==> src/rtl/spi_master.sv <==
// spi_master: single-byte SPI mode-0 master (sclk idle low, sample on rise,
// shift on fall). sclk half-period is CLK_DIV clk cycles.
// Optional build macro SPI_MASTER_LSB_FIRST_EN selects LSB-first bit order;
// the default build is MSB-first.
// Transfer timeline, counted from the acceptance cycle (cycle 0):
//   SETUP  cycles 1 .. D           cs_n low, sclk low, first bit on mosi
//   XFER   cycles D+1 .. 17D       16 sclk edges, one every D cycles
//   HOLD   cycles 17D+1 .. 18D     sclk low, cs_n still low
//   done   cycle 18D+1             back in IDLE, done pulse, rx_data valid
module spi_master #(
  parameter int CLK_DIV = 4
) (
  input  logic       clk,
  input  logic       rst,
  input  logic       start,
  input  logic [7:0] tx_data,
  output logic       busy,
  output logic       done,
  output logic [7:0] rx_data,
  output logic       sclk,
  output logic       cs_n,
  output logic       mosi,
  input  logic       miso
);

  typedef enum logic [1:0] {IDLE, SETUP, XFER, HOLD} state_t;

  // Last value of the half-period counter before an sclk edge is due.
  localparam logic [7:0] DIV_LAST = 8'(CLK_DIV - 1);

  state_t     r_state;
  logic [7:0] r_div_cnt;
  logic [3:0] r_edge_cnt;
  logic [7:0] r_tx_shift;
  logic [7:0] r_rx_shift;
  logic [7:0] r_rx_data;
  logic       r_sclk;
  logic       r_cs_n;
  logic       r_mosi;
  logic       r_busy;
  logic       r_done;

  // Bit-order dependent views of the shift registers.
  logic       w_first_bit;
  logic [7:0] w_tx_load;
  logic       w_tx_bit;
  logic [7:0] w_tx_next;
  logic [7:0] w_rx_next;
  logic       w_div_end;

`ifdef SPI_MASTER_LSB_FIRST_EN
  assign w_first_bit = tx_data[0];
  assign w_tx_load   = {1'b0, tx_data[7:1]};
  assign w_tx_bit    = r_tx_shift[0];
  assign w_tx_next   = {1'b0, r_tx_shift[7:1]};
  assign w_rx_next   = {miso, r_rx_shift[7:1]};
`else
  assign w_first_bit = tx_data[7];
  assign w_tx_load   = {tx_data[6:0], 1'b0};
  assign w_tx_bit    = r_tx_shift[7];
  assign w_tx_next   = {r_tx_shift[6:0], 1'b0};
  assign w_rx_next   = {r_rx_shift[6:0], miso};
`endif

  assign w_div_end = (r_div_cnt == DIV_LAST);

  // Transfer sequencer: state, counters, shift registers and all outputs.
  // NOTE: every register here is assigned with <= so all of them update from
  // the same pre-edge values; blocking assignments would make order matter.
  always_ff @(posedge clk) begin
    if (rst) begin
      r_state    <= IDLE;
      r_div_cnt  <= 8'd0;
      r_edge_cnt <= 4'd0;
      r_tx_shift <= 8'h00;
      r_rx_shift <= 8'h00;
      r_rx_data  <= 8'h00;
      r_sclk     <= 1'b0;
      r_cs_n     <= 1'b1;
      r_mosi     <= 1'b0;
      r_busy     <= 1'b0;
      r_done     <= 1'b0;
    end else begin
      r_done <= 1'b0;
      case (r_state)
        IDLE: begin
          // busy is always low here, so start alone means acceptance.
          if (start) begin
            r_state    <= SETUP;
            r_busy     <= 1'b1;
            r_cs_n     <= 1'b0;
            r_mosi     <= w_first_bit;
            r_tx_shift <= w_tx_load;
            r_rx_shift <= 8'h00;
            r_div_cnt  <= 8'd0;
            r_edge_cnt <= 4'd0;
          end
        end
        SETUP: begin
          if (w_div_end) begin
            // First rising edge: capture the first miso bit.
            r_div_cnt  <= 8'd0;
            r_sclk     <= 1'b1;
            r_rx_shift <= w_rx_next;
            r_edge_cnt <= 4'd0;
            r_state    <= XFER;
          end else begin
            r_div_cnt <= r_div_cnt + 8'd1;
          end
        end
        XFER: begin
          if (w_div_end) begin
            r_div_cnt <= 8'd0;
            // Edge count 15 means edges 2..16 are done and the low half
            // period after the last falling edge has elapsed.
            if (r_edge_cnt == 4'd15) begin
              r_state <= HOLD;
            end else begin
              r_edge_cnt <= r_edge_cnt + 4'd1;
              r_sclk     <= ~r_sclk;
              if (r_sclk) begin
                // Falling edge: present the next bit (zero after the last).
                r_mosi     <= w_tx_bit;
                r_tx_shift <= w_tx_next;
              end else begin
                r_rx_shift <= w_rx_next;
              end
            end
          end else begin
            r_div_cnt <= r_div_cnt + 8'd1;
          end
        end
        HOLD: begin
          if (w_div_end) begin
            r_div_cnt <= 8'd0;
            r_state   <= IDLE;
            r_cs_n    <= 1'b1;
            r_busy    <= 1'b0;
            r_done    <= 1'b1;
            r_mosi    <= 1'b0;
            r_rx_data <= r_rx_shift;
          end else begin
            r_div_cnt <= r_div_cnt + 8'd1;
          end
        end
        default: r_state <= IDLE;
      endcase
    end
  end

  assign busy    = r_busy;
  assign done    = r_done;
  assign rx_data = r_rx_data;
  assign sclk    = r_sclk;
  assign cs_n    = r_cs_n;
  assign mosi    = r_mosi;

endmodule
==> config.mk <==
export PLATFORM = ihp-sg13g2
export DESIGN_NAME = spi_master
export DESIGN_NICKNAME = d
export VERILOG_FILES = /design/src/rtl/spi_master.sv
export SDC_FILE = /design/constraint.sdc
export NUM_CORES = 1
export LEC_CHECK = 0
export ABC_AREA = 1
export BUFFER_PORTS_ARGS = -buffer_cell sg13g2_buf_2
export CAP_MARGIN = 5
export CORE_ASPECT_RATIO = 0.9
export CORE_MARGIN = 20
export CORE_UTILIZATION = 58
export CTS_CLUSTER_SIZE = 5
export DETAILED_ROUTE_END_ITERATION = 10
export GPL_TIMING_DRIVEN = 0
export PLACE_DENSITY_LB_ADDON = 0.15
export SLEW_MARGIN = 10
export SYNTH_ARGS = -nofsm -noshare
export SYNTH_HDL_FRONTEND = slang
export SYNTH_SLANG_ARGS = --single-unit
export TNS_END_PERCENT = 100
==> constraint.sdc <==
create_clock -name clk -period 1.2 [get_ports clk]
set_input_delay 0.24 -clock clk [delete_from_list [all_inputs] [get_ports clk]]
set_output_delay 0.24 -clock clk [all_outputs]
set_load 0.02 [all_outputs]
* Yosys cells after proc, flatten, opt, wreduce, memory -nomap -nowiden *
Cells that the tools add are included.

storage, ports and cells
  register bits after elaboration = 43
  input port bits = 12
  output and inout port bits = 13

cells by class
  $add $sub $neg = 2
  eq/ne operators = 13
  mux-type cells = 39
  bitwise operators = 2
  reduce and logical (&&, ||, !) cells = 16

operator list
  cell                                                             number
  8-bit two-way mux                                                10
  8-bit case mux with 2 select lines                               2
  8-bit case mux with 3 select lines                               1
  4-bit two-way mux                                                4
  2-bit != test, second input constant                             8
  5-bit AND reduction                                              3
  4-bit case mux with 3 select lines                               1
  6-bit AND reduction                                              2
  1-bit two-way mux                                                11
  2-bit two-way mux                                                5
  8-bit by 1-bit adder with 8-bit output, second input constant    1
  8-bit by 2-bit == test with 1-bit output, second input constant  1
  2-bit case mux with 4 select lines                               1
  1-bit case mux with 2 select lines                               3
  2-bit nonzero test                                               3
  3-bit nonzero test                                               2
  4-bit by 1-bit adder with 4-bit output, second input constant    1
  2-bit == test, second input constant                             2
  4-bit == test, second input constant                             1
  4-bit AND reduction                                              1
  1-bit case mux with 3 select lines                               1
  3-bit AND reduction                                              1
  3-bit OR reduction                                               1
  2-bit by 1-bit == test with 1-bit output, second input constant  1
  other kinds (4)                                                  5

* Depth between registers and ports, before layout *
Gate-level depths: netlist (run 1).

  word-level depth = 4
  depth in mapped cells = 11

* Worst setup path after synthesis (run 1) *
OpenSTA, ideal clock, no wires.

  path kind = register -> register
  start point = reg r_div_cnt[0]
  end point = reg r_tx_shift[4]
  setup time = 0.118 ns
  arrival = 0.871 ns
  data required time = 1.082 ns
  slack = 0.211 ns
  cell stages (with the launch flop) = 11
  clock period less this slack = 0.989 ns
  cell sequence = dfrbpq_1 -> nand2_2 -> inv_2 -> nand2_2 -> nor2_2 -> nand4_1 -> nand2_2 -> buf_8 -> nand2_1 -> nand2_1 -> nor2_1

on the way
  cells in the longest elaborated chain, start to end = 3

ends and longest elaborated chain
  what                                      line  source
  start, declared                           32    logic [7:0] r_div_cnt;
  start signal, assigned                    108   r_div_cnt <= r_div_cnt + 8'd1;
  start signal, assigned                    130   r_div_cnt <= r_div_cnt + 8'd1;
  start signal, assigned                    143   r_div_cnt <= r_div_cnt + 8'd1;
  8-bit by 2-bit == test with 1-bit output  65    assign w_div_end = (r_div_cnt == DIV_LAST);
  2-bit != test (no line)                   n/a
  5-bit AND reduction (no line)             n/a
  end signal, assigned                      93    r_tx_shift <= w_tx_load;
  end signal, assigned                      124   r_tx_shift <= w_tx_next;
  end, declared                             34    logic [7:0] r_tx_shift;

Every way passes these cells.
A chain may end at the register's enable or synchronous reset.

* Worst setup path in the final report (run 1) *
  start point = reg r_div_cnt[4]
  end point = reg r_rx_shift[5]

on the way
  cells in the longest elaborated chain, start to end = 3
  elaborated cells between the ends (all ways) = 4
  classes of those cells = eq/ne (3); reduce/logical (1)

ends and longest elaborated chain
  what                                        line  source
  8-bit by 2-bit == test with 1-bit output *  65
  2-bit != test (no line)                     n/a
  6-bit AND reduction (no line) *             n/a
  end signal, assigned                        104   r_rx_shift <= w_rx_next;
  end signal, assigned                        126   r_rx_shift <= w_rx_next;
  end, declared                               35    logic [7:0] r_rx_shift;

Mark *: on every way between the ends. The rest lies on a longest branch, timed or not.

==> results.md, run 1 <==
- Failing checks: setup timing
- Share of cells above drive strength 1: 21.6%
- Total grt overflow: 0
- Number of routed nets with antenna violations: 0
- Final setup viols: 3
- RSZ-0062 raised after global routing: true
- Reg2Reg Setup Slack: -10 ps
- FILL cells: 310
- Clk root buf: buf_4
- DRC Markers: 0
- Clk_skew: 5.24 ps
- Tot Pwr: 3.92 mW
- Tmin final: 1210 ps
- Avg Cell Area, Syn: 14.5 µm²
- Placed inst area: 0.00456 mm²
- Well-Tap Cells: 0
- MaxCap Viol Count: 0
- Final hold slack: 173 ps
- Setup TNS: -12.7 ps
- Worst Setup Path Type: reg -> reg
- I/O pin cnt: 25
- Distinct cell type count after synthesis: 24
- Post-synthesis sequential area ratio: 51.9%
- CORE AREA: 0.00657 mm²
- Critical Path AT: 1320 ps
- Psw: 0.999 mW
- Slew margin rel.: 91.3%
- Finished layout cell area: 0.00502 mm²
- H-tree depth: 3
- Initial drt markers: 87
- Cell area after synthesis: 0.00396 mm²
- Final Wtd Congestion: 0.473
- Ant. Diodes: 0
- Crit start category: flop
- Synth warn: 1
- Critical Path RT: 1310 ps
- Synth-to-layout area growth: 26.7%
- Sw frac: 25.5%
- Power density over the cells: 781 mW/mm²
- Clock Power Share: 15.7%
- IR drop worst, VDD: 0.0127 V
- Flop pwr share: 58.2%
- Antenna violations before repair: 0
- DR WL/cell: 19.0 µm
- CP Capture Type: flop
- Num CTS Buffers: 9
- Overall Global Routing Usage: 6.81%
- Site Rows: 20
- Final hold vios: 0
- Hpwl dp: 5110 µm
- Placed cells: 350
- Vias in the first global route: 1997
- Final worst slack: -10.0 ps
- Commonest non-fill, non-tap cells in the layout: nand2_1, tiehi, buf_1
- Hold Crit Class: in -> reg
- Leak: 121 nW
- Die Span Y: 118 µm
- Final Core Density: 76.5%
- CTS Buffer Depth: 2
- TritonCTS clock tree: built
- Non-filler cells, final: 389
- Clk sink count: 42
- Pre-CTS setup slack: -276 ps
- Top_reg_cell synth: dfrbpq_1
- Clock Latency Late Sink: 230 ps
- Largest net degree at the start of global routing: 9
- Die area: 0.0151 mm²
- Buffers on Ports: 23
- Initial Util: 60.3%
- DRT Pass-1 Iters: 4
- Syn Inst Count: 273
- Final #Nets: 397
- Tcrit/Tclk final: 101%
- Slew Viols, Final: 0
- Status: complete, but fails checks
- Die Wd: 127 µm
- Int Power: 2.92 mW
- Global-route wire length before repair: 11400 µm
- Combinational share of power: 26.1%
- Post-synthesis register bit count: 42
- Max Fclk: 826 MHz
- Most common cell after layout, fill and taps aside: nand2_1
- Routed wire length: 7390 µm
- Max-fanout violation count: 0
- Via count: 1993
- Vias per cell: 5.12
- Worst slew pin tran: 218 ps
- Reg clk slew, reported paths: 50 ps
- Crit-path max FO: 8
==> power groups by stage <==
| stage | logic [mW] | registers [mW] | clock network, mW |
|---|---|---|---|
| floorplan | 0.624 | 2.29 | 0 |
| global placement | 0.791 | 2.29 | 0 |
| detailed placement | 0.853 | 2.30 | 0 |
| CTS | 0.918 | 2.28 | 0.633 |
| global route | 1.12 | 2.29 | 0.687 |
| finish | 1.02 | 2.28 | 0.617 |
==> repair_timing <==
action / in CTS / in global routing
hold buffers: 0 / 0
pin swaps: 3 / 4
setup endpoints to repair: 27 / 30
gates resized for setup: 17 / 22
setup buffers: 13 / 14
==> state kept, by name (all words and copies together), names as in the netlist <==
register,flops
cs_n,1
r_edge_cnt,4
r_state,2
mosi,1
rx_data,8
r_rx_shift,8
r_div_cnt,8
busy,1
r_tx_shift,7
sclk,1
done,1
==> cells by family (layout without fill, tap and decap cells) <==
group	Yosys count	count (layout)	synth area share [%]
AOI/OAI and AO/OA	38	38	8.97
DFF	42	42	51.9
other	1	42	0.183
xor gates and xnor gates	1	1	0.366
buffers and inverters	40	115	6.96
and+or+nand+nor	151	151	31.6
==> per-layer routing <==
metal | GRT usage (%) | vias up | part of all wire (%) | routed length (µm)
Metal5 | 0 | - | 0 | 0
Metal4 | 0 | 0 | 2.3 | 170
Metal3 | 10.7 | 39 | 41 | 3050
Metal2 | 17.3 | 860 | 56 | 4170
Metal1 | - | 1094 | - | -
==> critical path, stage by stage, from the launching register on <==
cell and delay [ps]:
dfrbpq_2 210, nor2_2 70, nand2_2 60, nor2_2 130, buf_2 120, nand2_2 50, nand2_2 70, nand3_1 100
buf_4 120, nand2_1 50, nand2_1 50, nor2b_1 50
==> final timing paths <==
path | to | from | depth (start not counted)
min reg2reg | mosi$_SDFFE_PP0P_ | mosi$_SDFFE_PP0P_ | 2
max | r_rx_shift[5]$_SDFFE_PP0P_ | r_div_cnt[4]$_SDFFE_PP0P_ | 11
max reg2reg | r_rx_shift[5]$_SDFFE_PP0P_ | r_div_cnt[4]$_SDFFE_PP0P_ | 11
min | r_tx_shift[1]$_SDFFE_PP0P_ | tx_data[0] | 3
==> layout make-up <==
cell class | count | area (µm²) | share of cell area [%]
Clock buffer | 9 | 131 | 2.60
Multi-Input combinational cell | 190 | 1670 | 33.2
Inverter | 32 | 196 | 3.90
Timing Repair Buffer | 61 | 550 | 10.9
Buffer | 7 | 67.1 | 1.34
Clock inverter | 6 | 32.7 | 0.650
Sequential cell | 42 | 2080 | 41.3
Tie cell | 42 | 305 | 6.07
==> Yosys cell counts, types with 4 or more instances <==
cell type	count	area [µm²]
nand2_1	61	443
dfrbpq_1	42	2060
nor2_1	31	225
inv_1	27	147
nor2b_1	18	163
o21ai_1	18	163
a21oi_1	15	136
nand2_2	11	120
nand3_1	10	90.7
nand4_1	9	98.0
nor3_1	5	45.4
a22oi_1	4	43.4
buf_1	4	29.0
No activity file was read; power rests on OpenSTA's default activity.
==> inputs of run 2 (changes only) <==
CELL_PAD_IN_SITES_DETAIL_PLACEMENT = 2   (was unset)
CELL_PAD_IN_SITES_GLOBAL_PLACEMENT = 2   (was unset)
CORE_UTILIZATION = 37   (was 58)
clock period = 1.15 ns   (was 1.2 ns; I/O delays follow)
==> run 2 against run 1 <==
Against the previous run:
- the run still ends with setup timing unresolved
- non-clock buffer count rose by 19
- sequential power rose by 5%
- cell count rose by 4.9%
- register-to-register slack got worse by 80 ps
- total power rose by 18%
- first-iteration DRC count rose by 48%
- clock power rose by 11%
- die area rose by 37%
- global-route usage fell by 0.35 points
- largest cell class unchanged
==> results.md, run 2 (same netlist as run 1, synthesis figures left out) <==
- Status: complete, but fails checks (unchanged)
- Failing checks: setup timing (unchanged)
- Leak: 319 nW (was 121 nW)
- Vias in the first global route: 2263 (was 1997)
- Critical Path AT: 1350 ps (was 1320 ps)
- Largest stage delay, worst path: 200 ps (was 210 ps)
- Slew Viols, Final: 0 (unchanged)
- Critical Path RT: 1260 ps (was 1310 ps)
- Slew margin rel.: 87.9% (was 91.3%)
- Clk_skew: 7.99 ps (was 5.24 ps)
- DR WL/cell: 28.3 µm (was 19.0 µm)
- Site Rows: 25 (was 20)
- Final worst slack: -90.7 ps (was -10.0 ps)
- Most common cell after layout, fill and taps aside: tiehi (was nand2_1)
- Reg clk slew, reported paths: 50 ps (about the same)
- Metal4 routed WL: 525 µm (was 170 µm)
- Power density over the cells: 840 mW/mm² (was 781 mW/mm²)
- Vias per cell: 5.51 (was 5.12)
- Well-Tap Cells: 0 (unchanged)
- Tcrit/Tclk final: 108% (was 101%)
- Antenna violations before repair: 0 (unchanged)
- Die Wd: 149 µm (was 127 µm)
- Ant. Diodes: 0 (unchanged)
- CP Cell Sequence: nand2_2, inv_2, nand2_2, nor2_2, buf_2, nand2_2, nand2_2, nand3_1, buf_8, nand2_1, nand2_1, nor2b_1 (was nor2_2, nand2_2, nor2_2, buf_2, nand2_2, nand2_2, nand3_1, buf_4, nand2_1, nand2_1, nor2b_1)
- Pre-CTS setup slack: -427 ps (was -276 ps)
- Number of routed nets with antenna violations: 0 (unchanged)
- Worst Setup EP: r_rx_shift[1]$_SDFFE_PP0P_ (was r_rx_shift[5]$_SDFFE_PP0P_)
- Die area: 0.0206 mm² (was 0.0151 mm²)
- Area of the multi-input gates: 0.00183 mm² (was 0.00167 mm²)
- Clock Latency Late Sink: 240 ps (was 230 ps)
- Num CTS Buffers: 9 (unchanged)
- CP dominant cell by count: nand2_2 (unchanged)
- DRT Pass-1 Iters: 4 (unchanged)
- H-tree depth: 3 (unchanged)
- Hold Crit Class: in -> reg (unchanged)
- Max Fclk: 806 MHz (was 826 MHz)
- Share of cells above drive strength 1: 34.1% (was 21.6%)
- Hpwl dp: 6530 µm (was 5110 µm)
- CTS Buffer Depth: 2 (unchanged)
- Cell at the slowest stage of the critical path: dfrbpq_2 (unchanged)
- Reg2Reg Setup Slack: -90 ps (was -10 ps)
- FILL cells: 669 (was 310)
- Final setup viols: 21 (was 3)
- Worst r2r src: r_div_cnt[1]$_SDFFE_PP0P_ (was r_div_cnt[4]$_SDFFE_PP0P_)
- Synth-to-layout area growth: 39.4% (was 26.7%)
- IR drop worst, VDD: 0.0101 V (was 0.0127 V)
- Initial drt markers: 129 (was 87)
- Initial Util: 38.7% (was 60.3%)
- Final Core Density: 53.9% (was 76.5%)
- Final Wtd Congestion: 0.474 (was 0.473)
- Crit start category: flop (unchanged)
- Metal2 Routed Length: 6590 µm (was 4170 µm)
- DRC Markers: 0 (unchanged)
- Global-route wire length before repair: 14800 µm (was 11400 µm)
- Worst slew pin tran: 304 ps (was 218 ps)
- Worst reg-to-reg path cell count: 12 (was 11)
- CORE AREA: 0.0103 mm² (was 0.00657 mm²)
- Crit-path max FO: 8 (unchanged)
- Max-fanout violation count: 0 (unchanged)
- Hold buffer count at CTS: 0 (unchanged)
- Clk sink count: 42 (unchanged)
- CP Capture Type: flop (unchanged)
- Worst Setup Path Type: reg -> reg (unchanged)
- Setup crit start: r_div_cnt[1]$_SDFFE_PP0P_ (was r_div_cnt[4]$_SDFFE_PP0P_)
- Routed wire length: 11500 µm (was 7390 µm)
- Final #Nets: 416 (was 397)
- Critical R2R Capture: r_rx_shift[1]$_SDFFE_PP0P_ (was r_rx_shift[5]$_SDFFE_PP0P_)
- Wire length on Metal3: 4420 µm (was 3050 µm)
- Die Span Y: 138 µm (was 118 µm)
- TritonCTS clock tree: built (unchanged)
- Via count: 2250 (was 1993)
- Final hold vios: 0 (unchanged)
- I/O pin cnt: 25 (unchanged)
- Clk root buf: buf_4 (unchanged)
- Total grt overflow: 0 (unchanged)
- Register Area: 0.00208 mm² (unchanged)
- MaxCap Viol Count: 0 (unchanged)
- Tmin final: 1240 ps (was 1210 ps)
- Largest net degree at the start of global routing: 9 (unchanged)
- Overall Global Routing Usage: 6.46% (was 6.81%)
- Commonest non-fill, non-tap cells in the layout: tiehi, buf_1, nand2_2 (was nand2_1, tiehi, buf_1)
- RSZ-0062 raised after global routing: true (unchanged)
- Buffers on Ports: 23 (unchanged)
==> run 2: changes by cell type in the layout (fill, tap and decap cells not counted), moves of 2 or more <==
cell | previous run | this run
nor2b_1 | 18 | 15
nor3_1 | 4 | 1
nor2_2 | 6 | 16
buf_8 | 3 | 10
nand2_1 | 57 | 34
buf_2 | 29 | 33
buf_1 | 33 | 39
nor2_1 | 28 | 18
nor3_2 | 1 | 4
a21oi_1 | 14 | 12
nand2_2 | 15 | 38
nor2b_2 | 0 | 3
buf_16 | 0 | 2
a21oi_2 | 1 | 3
==> run 2: metrics by stage <==
stage | std cells | hold slack, ps | total power, mW | TNS, ps | area [µm²]
3_5_place_dp | 350 | 293 | 3.35 | -8300 | 4560
3_3_place_gp | 337 | 285 | 3.26 | -2190 | 4470
4_1_cts | 389 | 154 | 4.23 | -174 | 5060
5_1_grt | 408 | 164 | 4.86 | -3630 | 5520
6_report | 408 | 184 | 4.64 | -1230 | 5520
2_1_floorplan | 314 | 268 | 3.04 | 0 | 4260
==> run 2: timing repair <==
item	in CTS	in global routing
endpoints found under the setup margin	33	35
resized for setup	42	62
pin swaps	7	15
setup buffers	25	24
==> run 2: layer usage <==
layer,global-route usage [%],share of wire [%],vias up
Metal5,0,0,-
Metal4,0.265,4.6,0
Metal2,16.9,57,1055
Metal3,9.55,38,61
Metal1,-,-,1134
==> run 2: report_power, final <==
part	total, mW	internal (mW)	switching, mW
Sequential	2.40	2.28	0.123
Clock	0.686	0.304	0.381
Combinational	1.56	0.712	0.844
Total	4.64	3.29	1.35
==> run 2: worst max-delay path, delay by kind of cell, from the launching register on <==
family / cells / cell delay [ps]
buffers and inverters: 3 / 290
flip-flops: 1 / 200
AND/OR/NAND/NOR: 9 / 620
==> run 2: area by class of cell <==
type                            instances  area share (%)
Sequential cell                        42            37.6
Clock buffer                            9            2.37
Inverter                               32            3.58
Multi-Input combinational cell        190            33.1
Clock inverter                          6           0.591
Tie cell                               42            5.52
Timing Repair Buffer                   79            15.2
Buffer                                  8            2.07
==> run 2: worst min-delay path by stage <==
| stage | start | cells after the start | end | slack, ps |
|---|---|---|---|---|
| after floorplan | r_rx_shift[7]$_SDFFE_PP0P_ | 2 | rx_data[7]$_SDFFE_PP0P_ | 270 |
| after global placement | r_rx_shift[7]$_SDFFE_PP0P_ | 2 | rx_data[7]$_SDFFE_PP0P_ | 280 |
| after detailed placement | busy$_SDFFE_PP0P_ | 2 | busy$_SDFFE_PP0P_ | 290 |
| after CTS | tx_data[0] | 3 | r_tx_shift[1]$_SDFFE_PP0P_ | 150 |
| after global routing | tx_data[0] | 3 | r_tx_shift[1]$_SDFFE_PP0P_ | 160 |
| final | tx_data[0] | 3 | r_tx_shift[1]$_SDFFE_PP0P_ | 180 |
==> inputs of run 3 (changes only) <==
BUFFER_PORTS_ARGS = -buffer_cell sg13g2_buf_4   (was -buffer_cell sg13g2_buf_2)
CORE_UTILIZATION = 38   (was 37)
CTS_BUF_LIST = sg13g2_buf_4 sg13g2_buf_8   (was unset)
==> run 3 against run 2 <==
Against the previous run:
- the run still ends with setup timing unresolved
- clock skew up 9.5 ps
- highest routed layer unchanged
- combinational power down 8%
- register-to-register slack about the same
- setup slack worse by 8.4 ps
- sequential share of layout area up 0.70 points
- sequential power about the same
==> results.md, run 3 (same netlist as run 1, synthesis figures left out) <==
- Metal2 Routed Length: 7040 µm (was 6590 µm)
- Final Wtd Congestion: 0.481 (was 0.474)
- Clk root buf: buf_4 (unchanged)
- CORE AREA: 0.00971 mm² (was 0.0103 mm²)
- Hold path depth: 3 (unchanged)
- Final Core Density: 55.8% (was 53.9%)
- Worst r2r src: r_div_cnt[0]$_SDFFE_PP0P_ (was r_div_cnt[1]$_SDFFE_PP0P_)
- MaxCap Viol Count: 0 (unchanged)
- Routed wire length: 12100 µm (was 11500 µm)
- RSZ-0062 raised after global routing: true (unchanged)
- Largest net degree at the start of global routing: 9 (unchanged)
- Hpwl dp: 6440 µm (was 6530 µm)
- Crit-path max FO: 5 (was 8)
- Via count: 2280 (was 2250)
- Ant. Diodes: 0 (unchanged)
- Final #Nets: 408 (was 416)
- FILL cells: 628 (was 669)
- I/O pin cnt: 25 (unchanged)
- Worst reg-to-reg path cell count: 11 (was 12)
- Psw: 1.31 mW (was 1.35 mW)
- Clock Latency Late Sink: 250 ps (was 240 ps)
- Reg2Reg Setup Slack: -100 ps (was -90 ps)
- Max-fanout violation count: 0 (unchanged)
- Clk_skew: 17.5 ps (was 7.99 ps)
- Synth-to-layout area growth: 36.8% (was 39.4%)
- TritonCTS clock tree: built (unchanged)
- Failing checks: setup timing (unchanged)
- Initial drt markers: 113 (was 129)
- Hold Crit Class: in -> reg (unchanged)
- Worst Setup Path Type: reg -> reg (unchanged)
- Worst slew pin tran: 240 ps (was 304 ps)
- Int Power: 3.21 mW (was 3.29 mW)
- Tmin final: 1250 ps (was 1240 ps)
- Final worst slack: -99.0 ps (was -90.7 ps)
- Die Wd: 148 µm (was 149 µm)
- IR drop worst, VDD: 0.0132 V (was 0.0101 V)
- Finished layout cell area: 0.00542 mm² (was 0.00552 mm²)
- Number of routed nets with antenna violations: 0 (unchanged)
- Leak: 290 nW (was 319 nW)
- Final hold slack: 159 ps (was 184 ps)
- Max Fclk: 801 MHz (was 806 MHz)
- Tcrit/Tclk final: 109% (was 108%)
- CP Capture Type: flop (unchanged)
- Most common cell after layout, fill and taps aside: nand2_1 (was tiehi)
- Clock Power Share: 15.3% (was 14.8%)
- Flop pwr share: 53.1% (was 51.7%)
- Num CTS Buffers: 9 (unchanged)
- Critical R2R Capture: r_rx_shift[0]$_SDFFE_PP0P_ (was r_rx_shift[1]$_SDFFE_PP0P_)
- Overall Global Routing Usage: 6.94% (was 6.46%)
- Wire length on Metal3: 4770 µm (was 4420 µm)
- Critical Path AT: 1370 ps (was 1350 ps)
- DR WL/cell: 30.3 µm (was 28.3 µm)
- Global-route wire length before repair: 15800 µm (was 14800 µm)
- Die area: 0.0202 mm² (was 0.0206 mm²)
- Slew Viols, Final: 0 (unchanged)
- Critical Path RT: 1270 ps (was 1260 ps)
- Crit start category: flop (unchanged)
- Site Rows: 24 (was 25)
- Hold path startpoint: tx_data[0] (unchanged)
- Die Span Y: 137 µm (was 138 µm)
- Share of cells above drive strength 1: 28.5% (was 34.1%)
- Initial Util: 40.8% (was 38.7%)
- Vias per cell: 5.70 (was 5.51)
- Commonest non-fill, non-tap cells in the layout: nand2_1, tiehi, buf_4 (was tiehi, buf_1, nand2_2)
- Vias in the first global route: 2338 (was 2263)
- Hold buffer count at CTS: 0 (unchanged)
- Well-Tap Cells: 0 (unchanged)
- Final setup viols: 15 (was 21)
- Sw frac: 29.0% (was 29.1%)
- DRT Pass-1 Iters: 4 (unchanged)
- Slew margin rel.: 90.4% (was 87.9%)
- H-tree depth: 3 (unchanged)
- Final hold vios: 0 (unchanged)
- Status: complete, but fails checks (unchanged)
- Placed inst area: 0.00469 mm² (was 0.00456 mm²)
- CTS Buffer Depth: 2 (unchanged)
- Power density over the cells: 834 mW/mm² (was 840 mW/mm²)
- Clk sink count: 42 (unchanged)
- DRC Markers: 0 (unchanged)
- Reg clk slew, reported paths: 50 ps (about the same)
- Tot Pwr: 4.52 mW (was 4.64 mW)
- Antenna violations before repair: 0 (unchanged)
- Combinational share of power: 31.6% (was 33.5%)
- Total grt overflow: 0 (unchanged)
- WHS Endpoint: r_tx_shift[1]$_SDFFE_PP0P_ (unchanged)
- Metal4 routed WL: 333 µm (was 525 µm)
- Buffers on Ports: 23 (unchanged)
## run 3: per-layer routing
metal | part of all wire (%) | track usage, % | vias to the layer above
Metal5 | 0 | 0 | -
Metal4 | 2.7 | 0 | 0
Metal3 | 39 | 10.3 | 54
Metal2 | 58 | 18.4 | 1111
Metal1 | - | - | 1115
## run 3: power by group through the flow
stage               logic (mW)  clock network [mW]  registers (mW)
CTS                       1.16               0.690            2.38
global placement         0.877                   0            2.40
detailed placement       0.963                   0            2.41
global route              1.53               0.764            2.42
finish                    1.43               0.694            2.40
floorplan                0.651                   0            2.39
## run 3: cell type report
type                    count  area, µm²  area share, %
multi-input cells         190       1740           32.1
clock inverters             6       32.7          0.602
plain buffers               8       92.5           1.71
tie cells                  42        305           5.62
inverters                  32        196           3.61
clock buffers               9        131           2.41
repair buffers             71        851           15.7
flip-flops and latches     42       2080           38.3
## run 3: stage by stage
| stage | worst slack, ps | setup TNS, ps | std cells |
|---|---|---|---|
| finish | -99.0 | -683 | 400 |
| global route | -162 | -3000 | 400 |
| CTS | -1.43 | -1.43 | 388 |
| detailed placement | -415 | -7450 | 350 |
| global placement | -72.9 | -1530 | 337 |
| floorplan | 161 | 0 | 314 |
## run 3: worst max-delay path by stage
stage                              start                    endpoint  slack [ps]  cells past startpoint
2_1_floorplan  r_div_cnt[0]$_SDFFE_PP0P_  r_tx_shift[4]$_SDFFE_PP0P_         160                     10
3_3_place_gp                         rst  r_tx_shift[2]$_SDFFE_PP0P_         -70                      5
3_5_place_dp     r_state[1]$_SDFFE_PP0P_  r_rx_shift[4]$_SDFFE_PP0P_        -410                     10
4_1_cts          r_state[0]$_SDFFE_PP0P_  r_rx_shift[7]$_SDFFE_PP0P_          -1                     11
5_1_grt        r_div_cnt[0]$_SDFFE_PP0P_  r_rx_shift[7]$_SDFFE_PP0P_        -160                     11
6_report       r_div_cnt[0]$_SDFFE_PP0P_  r_rx_shift[0]$_SDFFE_PP0P_        -100                     11
## run 3: worst max-delay path, stage by stage, from the launching register on
cell      delay [ps]
dfrbpq_2         200
nand2_2           60
inv_2             50
nand2_2           50
nor2_2           120
buf_1            110
nand2_2           50
nand2_2           60
buf_2            110
buf_1             90
nand4_1          120
nor2b_1          110
## run 3: what timing repair did
| action | in CTS | in global routing |
|---|---|---|
| setup buffers | 24 | 14 |
| gates resized for setup | 32 | 42 |
| setup endpoints to repair | 33 | 35 |
| pin swaps | 6 | 8 |
